<file path="config.mk">
export PLATFORM = asap7
export DESIGN_NAME = spi_rom_line_fetch
export DESIGN_NICKNAME = d
export VERILOG_FILES = /design/src/rtl/vga_spi_pkg.sv /design/src/rtl/spi_line_buffer.sv /design/src/rtl/spi_rom_line_fetch.sv
export SDC_FILE = /design/constraint.sdc
export NUM_CORES = 1
export LEC_CHECK = 0
export BUFFER_PORTS_ARGS = -buffer_cell BUFx4_ASAP7_75t_R
export CAP_MARGIN = 20
export CORE_MARGIN = 1.5
export CORE_UTILIZATION = 45
export CORNER = BC
export CTS_CLUSTER_SIZE = 16
export DETAILED_ROUTE_END_ITERATION = 16
export GPL_ROUTABILITY_DRIVEN = 0
export PLACE_DENSITY = 0.62
export RECOVER_POWER = 50
export SYNTH_ARGS = -nofsm -noshare
export SYNTH_HDL_FRONTEND = slang
export SYNTH_SLANG_ARGS = --single-unit
</file>
<file path="constraint.sdc">
# times in ps, capacitances in fF
create_clock -name clk -period 470 [get_ports clk]
set_input_delay 0 -clock clk [delete_from_list [all_inputs] [get_ports clk]]
set_output_delay 0 -clock clk [all_outputs]
set_load 1 [all_outputs]
</file>
<file path="src/rtl/vga_spi_pkg.sv">
// Shared definitions for the VGA ROM-display SPI path.
// Contents:
//   spi_state_e          - read-engine FSM states
//   SPI_CMD_READ         - standard READ opcode (8'h03)
//   SPI_CMD_FAST_READ    - FAST READ opcode (8'h0B)
//   SPI_FAST_READ_DUMMY  - dummy SCLK cycles required by FAST READ
//   max4()               - largest of four phase lengths, used to size counters
package vga_spi_pkg;

    typedef enum logic [2:0] {
        ST_IDLE  = 3'd0,
        ST_CMD   = 3'd1,
        ST_ADDR  = 3'd2,
        ST_DUMMY = 3'd3,
        ST_DATA  = 3'd4
    } spi_state_e;

    localparam logic [7:0] SPI_CMD_READ        = 8'h03;
    localparam logic [7:0] SPI_CMD_FAST_READ   = 8'h0B;
    localparam int         SPI_FAST_READ_DUMMY = 8;

    function automatic int max4(input int a, input int b, input int c, input int d);
        int m;
        m = a;
        if (b > m) m = b;
        if (c > m) m = c;
        if (d > m) m = d;
        return m;
    endfunction

endpackage

</file>
<file path="src/rtl/spi_line_buffer.sv">
// Line buffer for the SPI ROM line fetch: a DATA_BITS shift register that is
// filled MSB-first by the read engine and drained MSB-first by the pixel path.
// Ports:
//   clk, reset    - clock, asynchronous active-high reset
//   i_clear       - a new store transaction is starting: drop buf_full
//   i_fill_en     - shift i_fill_bit in at the LSB
//   i_fill_bit    - received data bit
//   i_fill_last   - this fill is the final bit of the line
//   i_fill_busy   - a store transaction owns the buffer; drain shifts ignored
//   i_shift       - drain request: shift left, zero-fill
//   o_msb         - buffer MSB
//   o_full        - complete line present and not yet fully drained
module spi_line_buffer
#(
    parameter int DATA_BITS = 120
)(
    input  logic clk,
    input  logic reset,
    input  logic i_clear,
    input  logic i_fill_en,
    input  logic i_fill_bit,
    input  logic i_fill_last,
    input  logic i_fill_busy,
    input  logic i_shift,
    output logic o_msb,
    output logic o_full
);

    localparam int DW = $clog2(DATA_BITS) + 1;

    logic [DATA_BITS-1:0] r_line;
    logic [DW-1:0]        r_drain;
    logic                 r_full;

    // Fill has priority over drain; drain shifts only count while a full line is held.
    always_ff @(posedge clk or posedge reset) begin
        if (reset) begin
            r_line  <= {DATA_BITS{1'b0}};
            r_drain <= {DW{1'b0}};
            r_full  <= 1'b0;
        end else if (i_clear) begin
            r_full  <= 1'b0;
            r_drain <= {DW{1'b0}};
        end else if (i_fill_en) begin
            r_line <= {r_line[DATA_BITS-2:0], i_fill_bit};
            if (i_fill_last) begin
                r_full  <= 1'b1;
                r_drain <= {DW{1'b0}};
            end
        end else if (i_shift && !i_fill_busy) begin
            r_line <= {r_line[DATA_BITS-2:0], 1'b0};
            if (r_full) begin
                if (r_drain == DW'(DATA_BITS - 1)) begin
                    r_full  <= 1'b0;
                    r_drain <= {DW{1'b0}};
                end else begin
                    r_drain <= r_drain + DW'(1);
                end
            end
        end
    end

    assign o_msb  = r_line[DATA_BITS-1];
    assign o_full = r_full;

endmodule

</file>
<file path="src/rtl/spi_rom_line_fetch.sv">
// Self-timed SPI flash READ engine for the VGA ROM-display path. A one-cycle
// start in IDLE sends the opcode and address MSB-first, optional dummy
// cycles, then receives DATA_BITS bits, either streamed out on rx_bit/rx_valid
// (store=0) or collected into a line buffer drained later via buf_shift (store=1).
// Optional build macro: SPI_FAST_READ_EN forces opcode 8'h0B and 8 dummy cycles.
// Ports:
//   clk, reset          - clock, asynchronous active-high reset
//   start, store, addr  - request, mode and flash address (latched together)
//   busy, done          - transaction in progress / one-cycle completion pulse
//   spi_cs              - active-high chip enable (inverted externally)
//   spi_sclk            - ~clk, so the slave samples MOSI mid-cycle
//   spi_mosi, spi_miso  - serial out / serial in
//   rx_bit, rx_valid    - direct-mode bit stream
//   buf_bit, buf_shift  - line buffer MSB / drain shift request
//   buf_full            - line buffer holds an undrained line
module spi_rom_line_fetch
    import vga_spi_pkg::*;
#(
    parameter int         DATA_BITS = 120,
    parameter int         ADDR_W    = 24,
    parameter logic [7:0] CMD       = 8'h03,
    parameter int         DUMMY     = 0
)(
    input  logic              clk,
    input  logic              reset,
    input  logic              start,
    input  logic              store,
    input  logic [ADDR_W-1:0] addr,
    output logic              busy,
    output logic              done,
    output logic              spi_cs,
    output logic              spi_sclk,
    output logic              spi_mosi,
    input  logic              spi_miso,
    output logic              rx_bit,
    output logic              rx_valid,
    output logic              buf_bit,
    input  logic              buf_shift,
    output logic              buf_full
);

`ifdef SPI_FAST_READ_EN
    localparam logic [7:0] EFF_CMD   = SPI_CMD_FAST_READ;
    localparam int         EFF_DUMMY = SPI_FAST_READ_DUMMY;
`else
    localparam logic [7:0] EFF_CMD   = CMD;
    localparam int         EFF_DUMMY = DUMMY;
`endif

    localparam int MAXLEN = max4(8, ADDR_W, EFF_DUMMY, DATA_BITS);
    localparam int CW     = $clog2(MAXLEN) + 1;
    localparam int TXW    = 8 + ADDR_W;

    spi_state_e      r_state;
    logic [CW-1:0]   r_cnt;
    logic [TXW-1:0]  r_tx;
    logic            r_store;
    logic            r_cs;
    logic            r_mosi;
    logic            r_busy;
    logic            r_done;
    logic            r_rx_bit;
    logic            r_rx_valid;
    logic            r_miso_q;

    logic            w_cnt_zero;
    logic            w_clear;
    logic            w_fill_en;
    logic            w_fill_last;
    logic            w_fill_busy;

    assign w_cnt_zero = (r_cnt == {CW{1'b0}});

    // MISO is launched by the flash on the falling SCLK edge; capture it mid-cycle.
    always_ff @(negedge clk or posedge reset) begin
        if (reset) begin
            r_miso_q <= 1'b0;
        end else begin
            r_miso_q <= spi_miso;
        end
    end

    // Read-engine FSM: one down-counter reloaded at every phase change.
    always_ff @(posedge clk or posedge reset) begin
        if (reset) begin
            r_state    <= ST_IDLE;
            r_cnt      <= {CW{1'b0}};
            r_tx       <= {TXW{1'b0}};
            r_store    <= 1'b0;
            r_cs       <= 1'b0;
            r_mosi     <= 1'b0;
            r_busy     <= 1'b0;
            r_done     <= 1'b0;
            r_rx_bit   <= 1'b0;
            r_rx_valid <= 1'b0;
        end else begin
            r_done     <= 1'b0;
            r_rx_valid <= 1'b0;
            case (r_state)
                ST_IDLE: begin
                    if (start) begin
                        r_state <= ST_CMD;
                        r_cnt   <= CW'(7);
                        // Opcode MSB goes out now; the rest queues behind it.
                        r_mosi  <= EFF_CMD[7];
                        r_tx    <= {EFF_CMD[6:0], addr, 1'b0};
                        r_cs    <= 1'b1;
                        r_busy  <= 1'b1;
                        r_store <= store;
                    end
                end
                ST_CMD: begin
                    r_mosi <= r_tx[TXW-1];
                    r_tx   <= {r_tx[TXW-2:0], 1'b0};
                    if (w_cnt_zero) begin
                        r_state <= ST_ADDR;
                        r_cnt   <= CW'(ADDR_W - 1);
                    end else begin
                        r_cnt <= r_cnt - CW'(1);
                    end
                end
                ST_ADDR: begin
                    if (w_cnt_zero) begin
                        r_mosi <= 1'b0;
                        if (EFF_DUMMY > 0) begin
                            r_state <= ST_DUMMY;
                            r_cnt   <= CW'(EFF_DUMMY - 1);
                        end else begin
                            r_state <= ST_DATA;
                            r_cnt   <= CW'(DATA_BITS - 1);
                        end
                    end else begin
                        r_mosi <= r_tx[TXW-1];
                        r_tx   <= {r_tx[TXW-2:0], 1'b0};
                        r_cnt  <= r_cnt - CW'(1);
                    end
                end
                ST_DUMMY: begin
                    r_mosi <= 1'b0;
                    if (w_cnt_zero) begin
                        r_state <= ST_DATA;
                        r_cnt   <= CW'(DATA_BITS - 1);
                    end else begin
                        r_cnt <= r_cnt - CW'(1);
                    end
                end
                ST_DATA: begin
                    // Each edge here consumes the bit captured on the preceding falling edge.
                    r_mosi <= 1'b0;
                    if (!r_store) begin
                        r_rx_bit   <= r_miso_q;
                        r_rx_valid <= 1'b1;
                    end
                    if (w_cnt_zero) begin
                        r_state <= ST_IDLE;
                        r_cs    <= 1'b0;
                        r_busy  <= 1'b0;
                        r_done  <= 1'b1;
                    end else begin
                        r_cnt <= r_cnt - CW'(1);
                    end
                end
                default: begin
                    r_state <= ST_IDLE;
                    r_cs    <= 1'b0;
                    r_busy  <= 1'b0;
                    r_mosi  <= 1'b0;
                end
            endcase
        end
    end

    assign w_clear     = (r_state == ST_IDLE) && start && store;
    assign w_fill_en   = (r_state == ST_DATA) && r_store;
    assign w_fill_last = w_fill_en && w_cnt_zero;
    assign w_fill_busy = r_busy && r_store;

    spi_line_buffer #(
        .DATA_BITS (DATA_BITS)
    ) u_buf (
        .clk         (clk),
        .reset       (reset),
        .i_clear     (w_clear),
        .i_fill_en   (w_fill_en),
        .i_fill_bit  (r_miso_q),
        .i_fill_last (w_fill_last),
        .i_fill_busy (w_fill_busy),
        .i_shift     (buf_shift),
        .o_msb       (buf_bit),
        .o_full      (buf_full)
    );

    assign busy     = r_busy;
    assign done     = r_done;
    assign spi_cs   = r_cs;
    assign spi_sclk = ~clk;
    assign spi_mosi = r_mosi;
    assign rx_bit   = r_rx_bit;
    assign rx_valid = r_rx_valid;

endmodule
</file>
==> results by group, run 1 <==
Outcome
  – Outcome: finished with violations
  – Failing checks: max-capacitance violations, max-slew violations

STA
  – Fin. Hold Viols: 0
  – Hold slack final: between 3 and 4 ps
  – Worst slew margin: -44.1%
  – RSZ-0062 raised after global routing: false
  – Setup total negative slack: 0 ps
  – Worst Skew: roughly 11 ps
  – Fin. max-slew vios: 139
  – Setup violations, final: 0
  – Tightest Pin Transition: 461 ps

Min path
  – Min-Delay Path Class: in2reg
  – Hold path cells: 7

Route
  – WL M4: just over 100 um
  – Via-per-instance ratio: 6.53
  – # DRC: 0
  – WL M3: 962 um
  – Iteration-0 DRC Markers: 224
  – Avg WL per Cell: 1.64 um
  – Top sig layer: M5
  – Routed wire length: 1.82 mm
  – Drt first pass iters: 3
  – Final antenna-violating net count: 0
  – Via count: 7276
  – M2 Wirelength: 711 um

Synthesis
  – Synth Instances: 698
  – Most common cell in the netlist: DFFASRHQNx1
  – Post-synthesis sequential area ratio: 57.0%
  – Mean Syn Cell Area: 0.170 um^2
  – Post-synthesis register bit count: ~180
  – Main synth FF type: DFFASRHQNx1
  – Ys Warns: 1
  – Top post-synthesis cells by count: DFFASRHQNx1, AOI21x1, AND2x2, NAND2x1, BUFx2
  – Yosys top cell by area: DFFASRHQNx1
  – Area contributors post-synth: DFFASRHQNx1, AOI21x1, AND2x2
  – Async SR Flop Fraction: 100%
  – Synth unique cells: 29
  – Yosys top cell area share: a little under three fifths
  – Synth Cell Area: 118 um^2

Power
  – Cell-internal power: between 0.001 and 0.0015 W
  – Clock Power Share: 25.4%
  – Power density over the cells: between 10000 and 15000 nW/um^2
  – Worst IR drop on VDD: 4710 uV
  – Logic pwr share: 37.5%
  – Pleak: about 77 nW
  – Seq pwr share: a little under two fifths
  – Switching pwr: slightly above 0.0008 W
  – Net Sw Frac: between 30% and 40%

CTS
  – Post-cts sizing count: 0
  – Clock transition at path regs: 16 ps
  – CTS Buf Count: 17
  – # hold bufs at CTS: 87
  – Worst-skew pair later-pin latency: about 72 ps
  – H-tree level count: 4
  – CTS root buffer: BUFx4
  – Clock Path Buffers: 2
  – TritonCTS clock tree: done
  – Total setup buffers inserted after CTS: 0

Finish
  – Fraction of layout cells with a size suffix above 1: 34.8%
  – Fillers: 1216
  – P&R area growth vs syn: 22.2%
  – Nets: 1013
  – ANT cells: 0

GRT
  – Total GRT Usage: approximately 6.3%
  – Vias in the first global route: about 7200
  – Pin count of the biggest net entering global routing: 139
  – Global route total overflow: 0
  – First-pass GRT wire length: 3.22 mm

Worst setup path
  – Cell Chain, Critical Path: NAND2x1, OA21x2
  – Crit-path max cell delay: 44 ps
  – Internal reg-to-reg setup slack: 139 ps
  – CP arrival: 380 ps
  – WP depth: 2
  – R2r worst-path depth: 2
  – Kind of critical path: reg2reg
  – Worst setup path start: r_miso_q$_DFF_NP0_
  – CP delay by family, top: flip-flops
  – Setup crit end kind: register
  – RR Endpoint: rx_bit$_DFFE_PP0P_
  – Crit path to: rx_bit$_DFFE_PP0P_
  – RR Startpoint: r_miso_q$_DFF_NP0_
  – Worst path required time: 519 ps
  – CP startpoint kind: register
  – Critical path's slowest cell: DFFASRHQNx1
  – Crit-path max FO: 2
  – Buffers & Inverters on Critical Path: 0

Floorplanning
  – Die width: ~19 um
  – Std-Cell Rows: 59
  – Die Y: 19.2 um
  – IO Pins: 39
  – DIE AREA: roughly 370 um^2
  – Initial Util: between 40% and 50%
  – Placeable Area: ~260 um^2

Placed design
  – IO Port Bufs: 38
  – Post-DP HPWL: 1.15 mm

Run
  – Max Cap Violations: 1
-- worst register-to-register path: stages, from the launching register on --
cell and delay (ps):
DFFASRHQNx1 44, NAND2x1 13, OA21x2 16
-- cell families (layout without fill, tap and decap cells) --
family	Yosys count	in the layout	share of synthesized area [%]
AO/OA/AOI/OAI	230	230	22.4
AND/OR/NAND/NOR	212	212	15.9
flip-flops	178	178	57.0
buffers and inverters	74	195	4.15
XOR/XNOR	3	3	0.407
other	1	178	0.0370
-- per-stage QoR --
step	setup WS, ps	utilization (%)	std cells	total power, W	area (um^2)
6_report	139	56.0	1114	0.00215	145
2_1_floorplan	72.1	-	875	0.00151	126
3_3_place_gp	149	50.6	994	0.00154	131
4_1_cts	139	56.1	1114	0.00215	145
3_5_place_dp	150	50.6	994	0.00156	131
5_1_grt	138	56.0	1114	0.00222	145
-- flip-flops by register name (all words and copies together) (netlist names) --
name and flops:
u_buf.r_line 120, r_tx 31, r_cnt 8, u_buf.r_drain 8
r_state 3, busy 1, done 1, r_miso_q 1
r_store 1, rx_bit 1, rx_valid 1, spi_mosi 1
u_buf.o_full 1
-- cell usage in the layout (no fill, tap or decap), types with 2 or more instances in the layout --
master | Yosys | layout
OAI21x1 | 15 | 15
OA211x2 | 25 | 25
AND4x1 | 9 | 9
DFFASRHQNx1 | 178 | 178
OR2x2 | 5 | 5
BUFx24 | 0 | 2
AO21x1 | 13 | 13
CKINVDCx6p67 | 0 | 5
OR3x1 | 8 | 8
NOR3x1 | 2 | 2
AO32x1 | 6 | 6
INVx1 | 29 | 30
BUFx4 | 0 | 39
OA21x2 | 14 | 14
NOR2x1 | 9 | 9
TIEHIx1 | 1 | 178
BUFx2 | 34 | 89
INVx4 | 0 | 2
BUFx3 | 7 | 4
BUFx6f | 3 | 3
AOI211x1 | 2 | 2
AOI21x1 | 146 | 146
NAND2x1 | 37 | 37
XOR2x2 | 2 | 2
CKINVDCx5p33 | 0 | 4
AO21x2 | 2 | 2
OR4x1 | 2 | 2
AND3x1 | 9 | 9
OAI22x1 | 5 | 5
AND2x2 | 131 | 131
BUFx10 | 0 | 16
-- routing by layer --
layer,global-route usage (%),up-vias
M1,-,2740
M2,14.4,4206
M3,13.0,286
M4,1.70,44
M5,1.77,0
M6,0,0
M7,0,-
-- how the worst min path moves through the flow --
stage                        start                      to
final                      addr[5]     r_tx[6]$_DFFE_PP0P_
after global routing       addr[5]     r_tx[6]$_DFFE_PP0P_
after CTS                 addr[23]    r_tx[24]$_DFFE_PP0P_
after detailed placement       clk                spi_sclk
after global placement         clk                spi_sclk
after floorplan              start  r_state[0]$_DFFE_PP0P_
-- final cells by class --
| class | count | area, um^2 | share of cell area (%) |
|---|---|---|---|
| Tap cell | 118 | 3.44 | 2.38 |
| Tie cell | 178 | 7.79 | 5.38 |
| Sequential cell | 178 | 67.5 | 46.7 |
| Timing Repair Buffer | 132 | 11.0 | 7.59 |
| Inverter | 28 | 1.22 | 0.847 |
| Clock buffer | 21 | 4.42 | 3.06 |
| Multi-Input combinational cell | 445 | 45.9 | 31.7 |
| Clock inverter | 14 | 3.40 | 2.35 |
-- power by group through the flow --
stage	combinational (W)	sequential (W)	clock, W
after floorplan	0.000723	0.000788	0.00000248
after global placement	0.000732	0.000803	0.00000827
after detailed placement	0.000743	0.000807	0.00000827
after CTS	0.000805	0.000794	0.000552
after global routing	0.000848	0.000805	0.000569
final	0.000805	0.000798	0.000545
(Power assumes the default switching activity.)
==> inputs of run 2 (changes only) <==
==> constraint.sdc (replaced) <==
# times in ps, capacitances in fF
create_clock -name clk -period 340 [get_ports clk]
set_input_delay 0 -clock clk [delete_from_list [all_inputs] [get_ports clk]]
set_output_delay 0 -clock clk [all_outputs]
set_load 1 [all_outputs]
==> results by group, run 2 (same netlist as run 1, synthesis figures left out) <==
CTS
  – Worst-skew pair later-pin latency: 70 ps (was 72 ps)
  – CTS Buf Count: 17 (unchanged)
  – Clock transition at path regs: 17 ps (was 16 ps)
  – H-tree level count: 4 (unchanged)
  – CTS root buffer: BUFx4 (unchanged)
  – TritonCTS clock tree: done (unchanged)
  – Clock Path Buffers: 2 (unchanged)

Route
  – Routed wire length: 1.81 mm (was 1.82 mm)
  – M2 Wirelength: 715 um (was 711 um)
  – Final antenna-violating net count: 0 (unchanged)
  – Avg WL per Cell: 1.62 um (was 1.64 um)
  – Drt first pass iters: 4 (was 3)
  – WL M4: 83 um (was 103 um)
  – # DRC: 0 (unchanged)
  – Via-per-instance ratio: 6.45 (was 6.53)
  – Iteration-0 DRC Markers: 240 (was 224)
  – WL M3: 969 um (was 962 um)
  – Via count: 7201 (was 7276)

Worst setup path
  – Crit path to: u_buf.r_line[114]$_DFFE_PP0P_ (was rx_bit$_DFFE_PP0P_)
  – Worst path required time: 426 ps (was 519 ps)
  – RR Startpoint: r_miso_q$_DFF_NP0_ (unchanged)
  – WP depth: 6 (was 2)
  – CP delay by family, top: buffers and inverters (was flip-flops)
  – Cell Chain, Critical Path: BUFx2, BUFx4, BUFx2, INVx1, BUFx2, BUFx2 (was NAND2x1, OA21x2)
  – Setup crit end kind: async pin (was register)
  – Worst setup path start: reset (was r_miso_q$_DFF_NP0_)
  – Crit-path max FO: 125 (was 2)
  – RR Endpoint: rx_bit$_DFFE_PP0P_ (unchanged)
  – Most used cell, CP: BUFx2
  – CP startpoint kind: input pin (was register)
  – Critical path's slowest cell: BUFx2 (was DFFASRHQNx1)
  – Kind of critical path: in2async (was reg2reg)
  – Crit-path max cell delay: 161 ps (was 44 ps)
  – R2r worst-path depth: 2 (unchanged)
  – CP arrival: 355 ps (was 380 ps)
  – Internal reg-to-reg setup slack: 75 ps (was 139 ps)
  – Buffers & Inverters on Critical Path: 6 (was 0)

GRT
  – Total GRT Usage: 6.33% (was 6.32%)
  – Global route total overflow: 0 (unchanged)
  – Vias in the first global route: 7130 (was 7187)
  – First-pass GRT wire length: 3.23 mm (was 3.22 mm)
  – Pin count of the biggest net entering global routing: 126 (was 139)

Finish
  – Registers with the most flip-flops: u_buf.r_line (120), r_tx (31) (unchanged)
  – ANT cells: 0 (unchanged)
  – Highest-count cells in the layout ignoring fill and taps: DFFASRHQNx1, TIEHIx1, AOI21x1, AND2x2, BUFx2 (unchanged)
  – Top reg by flops: u_buf.r_line (unchanged)
  – Post-route cell area: 142 um^2 (was 145 um^2)
  – P&R area growth vs syn: 20.2% (was 22.2%)
  – Nets: 1016 (was 1013)
  – Fraction of layout cells with a size suffix above 1: 35.0% (was 34.8%)
  – Max reg flops: 120 (unchanged)

Floorplanning
  – Placeable Area: 258 um^2 (unchanged)
  – Initial Util: 45.8% (unchanged)
  – Std-Cell Rows: 59 (unchanged)
  – IO Pins: 39 (unchanged)
  – DIE AREA: 369 um^2 (unchanged)
  – Die width: 19.2 um (unchanged)
  – Die Y: 19.2 um (unchanged)

STA
  – Setup total negative slack: 0 ps (unchanged)
  – Hold slack final: 4.06 ps (was 3.93 ps)
  – Fin crit share: around four fifths
  – Fin. Hold Viols: 0 (unchanged)
  – RSZ-0062 raised after global routing: false (unchanged)
  – Slack of the critical path: 70.9 ps (was 139 ps)
  – Crit path time final: 269 ps
  – Tightest Pin Transition: 435 ps (was 461 ps)
  – Worst slew margin: -36.0% (was -44.1%)
  – Worst Skew: 10.6 ps (was 11.0 ps)
  – Setup violations, final: 0 (unchanged)
  – Highest clock rate: ~3700 MHz
  – Fin. max-slew vios: 126 (was 139)

Placed design
  – Post-DP HPWL: 1.17 mm (was 1.15 mm)
  – IO Port Bufs: 38 (unchanged)
  – Place WS: 84.2 ps (was 150 ps)
  – Post-DP Area: 131 um^2 (about the same)

Min path
  – Min-Delay Path Class: in2reg (unchanged)
  – Min-delay src: addr[5] (unchanged)

Outcome
  – Outcome: finished with violations (unchanged)
  – Failing checks: max-capacitance violations, max-slew violations (unchanged)

Power
  – Pleak: 76.9 nW (was 77.5 nW)
  – Worst IR drop on VDD: 9460 uV (was 4710 uV)
  – Power density over the cells: 20300 nW/um^2 (was 14900 nW/um^2)

Run
  – Max Cap Violations: 1 (unchanged)
## run 2: cell count changes in the layout (fill, tap and decap cells not counted), sizes merged
cell	delta
CKINVDC	-9
BUF	+5
INV	+7
## run 2: worst min path at each step
stage,end,slack (ps),cells after the start
2_1_floorplan,r_state[0]$_DFFE_PP0P_,2,1
3_3_place_gp,spi_sclk,21,2
3_5_place_dp,spi_sclk,21,2
4_1_cts,r_tx[3]$_DFFE_PP0P_,2,7
5_1_grt,r_tx[6]$_DFFE_PP0P_,0.5,7
6_report,r_tx[6]$_DFFE_PP0P_,4,7
## run 2: worst min-delay path, stage by stage
cell     delay, ps
BUFx2           10
BUFx4           17
BUFx2           13
NAND2x1          7
BUFx2           12
OA211x2         16
AOI21x1          5
## run 2: timing repair
action / 4_1_cts / 5_1_grt
setup buffers: 0 / 0
hold buffers: 86 / 0
resized for setup: 0 / 0
endpoints found under the hold margin: 88 / 0
## run 2: final cells by class
type	count	area, um^2
Timing Repair Buffer	135	11.2
Tie cell	178	7.79
Clock inverter	12	0.948
Fill cell	1260	116
Sequential cell	178	67.5
Inverter	28	1.22
Clock buffer	23	4.26
Multi-Input combinational cell	445	45.9
Tap cell	118	3.44
## run 2: routing by layer
metal | part of all wire [%] | GRT usage [%] | up-vias
M6 | 0 | 0 | 0
M2 | 39 | 14.2 | 4229
M1 | - | - | 2746
M3 | 53 | 13.3 | 185
M4 | 4.6 | 1.83 | 41
M7 | 0 | 0 | -
M5 | 2.4 | 1.70 | 0
## run 2: metrics by stage
| step | utilization [%] | std cells | total power [W] |
|---|---|---|---|
| 2_1_floorplan | - | 875 | 0.00209 |
| 3_3_place_gp | 50.8 | 998 | 0.00214 |
| 3_5_place_dp | 50.8 | 998 | 0.00216 |
| 4_1_cts | 55.2 | 1117 | 0.00290 |
| 5_1_grt | 55.1 | 1117 | 0.00299 |
| 6_report | 55.1 | 1117 | 0.00289 |
## run 2: where the power goes
part / leakage, nW / switching (W) / total [W] / internal, W
sequential: 22.2 / 0.000147 / 0.00110 / 0.000955
clock: 4.65 / 0.000308 / 0.000671 / 0.000363
combinational: 50.0 / 0.000624 / 0.00112 / 0.000495
total: 76.9 / 0.00108 / 0.00289 / 0.00181
==> inputs of run 3 (changes only) <==
--- a/config.mk
+++ b/config.mk
@@ -13,7 +13,7 @@
 export CTS_CLUSTER_SIZE = 16
 export DETAILED_ROUTE_END_ITERATION = 16
 export GPL_ROUTABILITY_DRIVEN = 0
-export PLACE_DENSITY = 0.62
+export PLACE_DENSITY = 0.65
 export RECOVER_POWER = 50
 export SYNTH_ARGS = -nofsm -noshare
 export SYNTH_HDL_FRONTEND = slang
==> constraint.sdc (replaced) <==
# times in ps, capacitances in fF
create_clock -name clk -period 223 [get_ports clk]
set_input_delay 0 -clock clk [delete_from_list [all_inputs] [get_ports clk]]
set_output_delay 0 -clock clk [all_outputs]
set_load 1 [all_outputs]
==> results by group, run 3 (same netlist as run 1, synthesis figures left out) <==
Outcome
  – Outcome: finished with violations (unchanged)
  – Failing checks: max-capacitance violations, max-slew violations, negative setup slack (was max-capacitance violations, max-slew violations)

Worst setup path
  – RR Endpoint: u_buf.r_line[115]$_DFFE_PP0P_ (was rx_bit$_DFFE_PP0P_)
  – Crit-path max FO: 67 (was 125)
  – RR Startpoint: r_state[2]$_DFFE_PP0P_ (was r_miso_q$_DFF_NP0_)
  – Kind of critical path: reg2reg (was in2async)
  – Worst setup path start: r_state[2]$_DFFE_PP0P_ (was reset)
  – Setup crit end kind: register (was async pin)
  – R2r worst-path depth: 5 (was 2)
  – CP startpoint kind: register (was input pin)
  – Critical path's slowest cell: DFFASRHQNx1 (was BUFx2)
  – Crit-path max cell delay: 54 ps (was 161 ps)
  – Worst path required time: 270 ps (was 426 ps)
  – Cell Chain, Critical Path: AND4x1, NAND2x1, OAI21x1, BUFx24, AOI21x1 (was BUFx2, BUFx4, BUFx2, INVx1, BUFx2, BUFx2)
  – Internal reg-to-reg setup slack: -11 ps (was 75 ps)
  – CP arrival: 281 ps (was 355 ps)

STA
  – Hold slack final: 3.44 ps (was 4.06 ps)
  – Crit path time final: around 230 ps
  – Fin crit share: 105%
  – Worst slew margin: -38.0% (was -36.0%)
  – RSZ-0062 raised after global routing: true (was false)
  – Tightest Pin Transition: 441 ps (was 435 ps)
  – Worst Skew: 12.1 ps (was 10.6 ps)
  – Fin. max-slew vios: 122 (was 126)
  – Highest clock rate: 4280 MHz
  – Fin. Hold Viols: 0 (unchanged)
  – Slack of the critical path: -10.8 ps (was 70.9 ps)
  – Setup total negative slack: -182 ps (was 0 ps)
  – Setup violations, final: 26 (was 0)

GRT
  – Pin count of the biggest net entering global routing: 122 (was 126)
  – Global route total overflow: 0 (unchanged)
  – Vias in the first global route: 7139 (was 7130)
  – First-pass GRT wire length: 3.18 mm (was 3.23 mm)
  – Total GRT Usage: 6.27% (was 6.33%)

CTS
  – CTS root buffer: BUFx4 (unchanged)
  – TritonCTS clock tree: done (unchanged)
  – CTS Buf Count: 17 (unchanged)
  – Clock transition at path regs: 17 ps (about the same)
  – Clock Path Buffers: 2 (unchanged)
  – Worst-skew pair later-pin latency: 71 ps (was 70 ps)
  – H-tree level count: 4 (unchanged)
  – Post-cts sizing count: 0 (unchanged)

Finish
  – Fillers: 1323 (was 1260)
  – P&R area growth vs syn: 22.9% (was 20.2%)
  – Highest-count cells in the layout ignoring fill and taps: DFFASRHQNx1, TIEHIx1, AOI21x1, AND2x2, BUFx2 (unchanged)
  – Max reg flops: 120 (unchanged)
  – ANT cells: 0 (unchanged)
  – Nets: 1039 (was 1016)
  – Post-route cell area: 145 um^2 (was 142 um^2)
  – Top reg by flops: u_buf.r_line (unchanged)
  – Fraction of layout cells with a size suffix above 1: 36.5% (was 35.0%)
  – Registers with the most flip-flops: u_buf.r_line (120), r_tx (31) (unchanged)

Run
  – Max Cap Violations: 1 (unchanged)

Min path
  – Hold path cells: 7 (unchanged)
  – Min-delay src: addr[3] (was addr[5])
  – Min-Delay Path Class: in2reg (unchanged)
  – Hold Path Sink: r_tx[4]$_DFFE_PP0P_ (was r_tx[6]$_DFFE_PP0P_)

Power
  – Power density over the cells: 31200 nW/um^2 (was 20300 nW/um^2)
  – Pleak: 79.4 nW (was 76.9 nW)
  – Power, Total: 0.00454 W (was 0.00289 W)
  – Worst IR drop on VDD: 14400 uV (was 9460 uV)

Route
  – Routed wire length: 1.82 mm (was 1.81 mm)
  – Avg WL per Cell: 1.60 um (was 1.62 um)
  – # DRC: 0 (unchanged)
  – Via count: 7324 (was 7201)
  – Iteration-0 DRC Markers: 214 (was 240)
  – Drt first pass iters: 3 (was 4)
  – Final antenna-violating net count: 0 (unchanged)
  – Via-per-instance ratio: 6.42 (was 6.45)

Floorplanning
  – IO Pins: 39 (unchanged)
  – Initial Util: 45.8% (unchanged)
  – Die Y: 19.2 um (unchanged)
  – DIE AREA: 369 um^2 (unchanged)
  – Std-Cell Rows: 59 (unchanged)
  – Placeable Area: 258 um^2 (unchanged)
  – Die width: 19.2 um (unchanged)

Placed design
  – Place WS: 10.8 ps (was 84.2 ps)
  – Post-DP HPWL: 1.14 mm (was 1.17 mm)
  – IO Port Bufs: 38 (unchanged)
  – Post-DP Area: 133 um^2 (was 131 um^2)
[run 3: area by class of cell]
class	instances	area, um^2	area share, %
multi-input combinational	446	46.0	31.6
tie	178	7.79	5.35
sequential	178	67.5	46.4
inverter	28	1.22	0.842
clock buffer	23	4.52	3.11
clock inverter	12	1.47	1.01
tap	118	3.44	2.37
timing repair buffer	157	13.5	9.28
[run 3: through the flow]
| step | cells | util, % |
|---|---|---|
| 6_report | 1140 | 56.3 |
| 5_1_grt | 1140 | 56.3 |
| 4_1_cts | 1137 | 56.3 |
| 3_5_place_dp | 1016 | 51.5 |
| 3_3_place_gp | 1016 | 51.5 |
| 2_1_floorplan | 875 | - |
[run 3: power by group]
group | internal (W) | switching [W] | total, W
clock network | 0.000599 | 0.000491 | 0.00109
logic | 0.000809 | 0.000995 | 0.00180
registers | 0.00145 | 0.000193 | 0.00165
[run 3: worst max-delay path by stage]
stage / end / slack [ps] / cells past startpoint
finish: u_buf.r_line[115]$_DFFE_PP0P_ / -11 / 5
global route: r_tx[9]$_DFFE_PP0P_ / -0.9 / 7
CTS: r_tx[14]$_DFFE_PP0P_ / 8 / 5
detailed placement: r_tx[12]$_DFFE_PP0P_ / 11 / 5
global placement: r_tx[12]$_DFFE_PP0P_ / 12 / 5
floorplan: r_miso_q$_DFF_NP0_ / 7 / 1
[run 3: critical path: cells and delay by family (launching register included)]
kind                   cells  cell delay, ps
flip-flops                 1              54
AO/OA/AOI/OAI              2              44
buffers and inverters      1              28
AND/OR/NAND/NOR            2              42
[run 3: layer usage]
metal / vias up / GRT usage, % / wire, um
M1: 2794 / - / -
M4: 45 / 1.91 / 100
M3: 233 / 12.6 / 935
M7: - / 0 / 0
M6: 0 / 0 / 0
M2: 4252 / 14.7 / 740
M5: 0 / 1.59 / 47
[run 3: what timing repair did]
action                                  in CTS  in global routing
hold buffers                                88                  0
hold endpoints to repair                    97                  0
endpoints found under the setup margin       0                 41
setup buffers                                0                  2
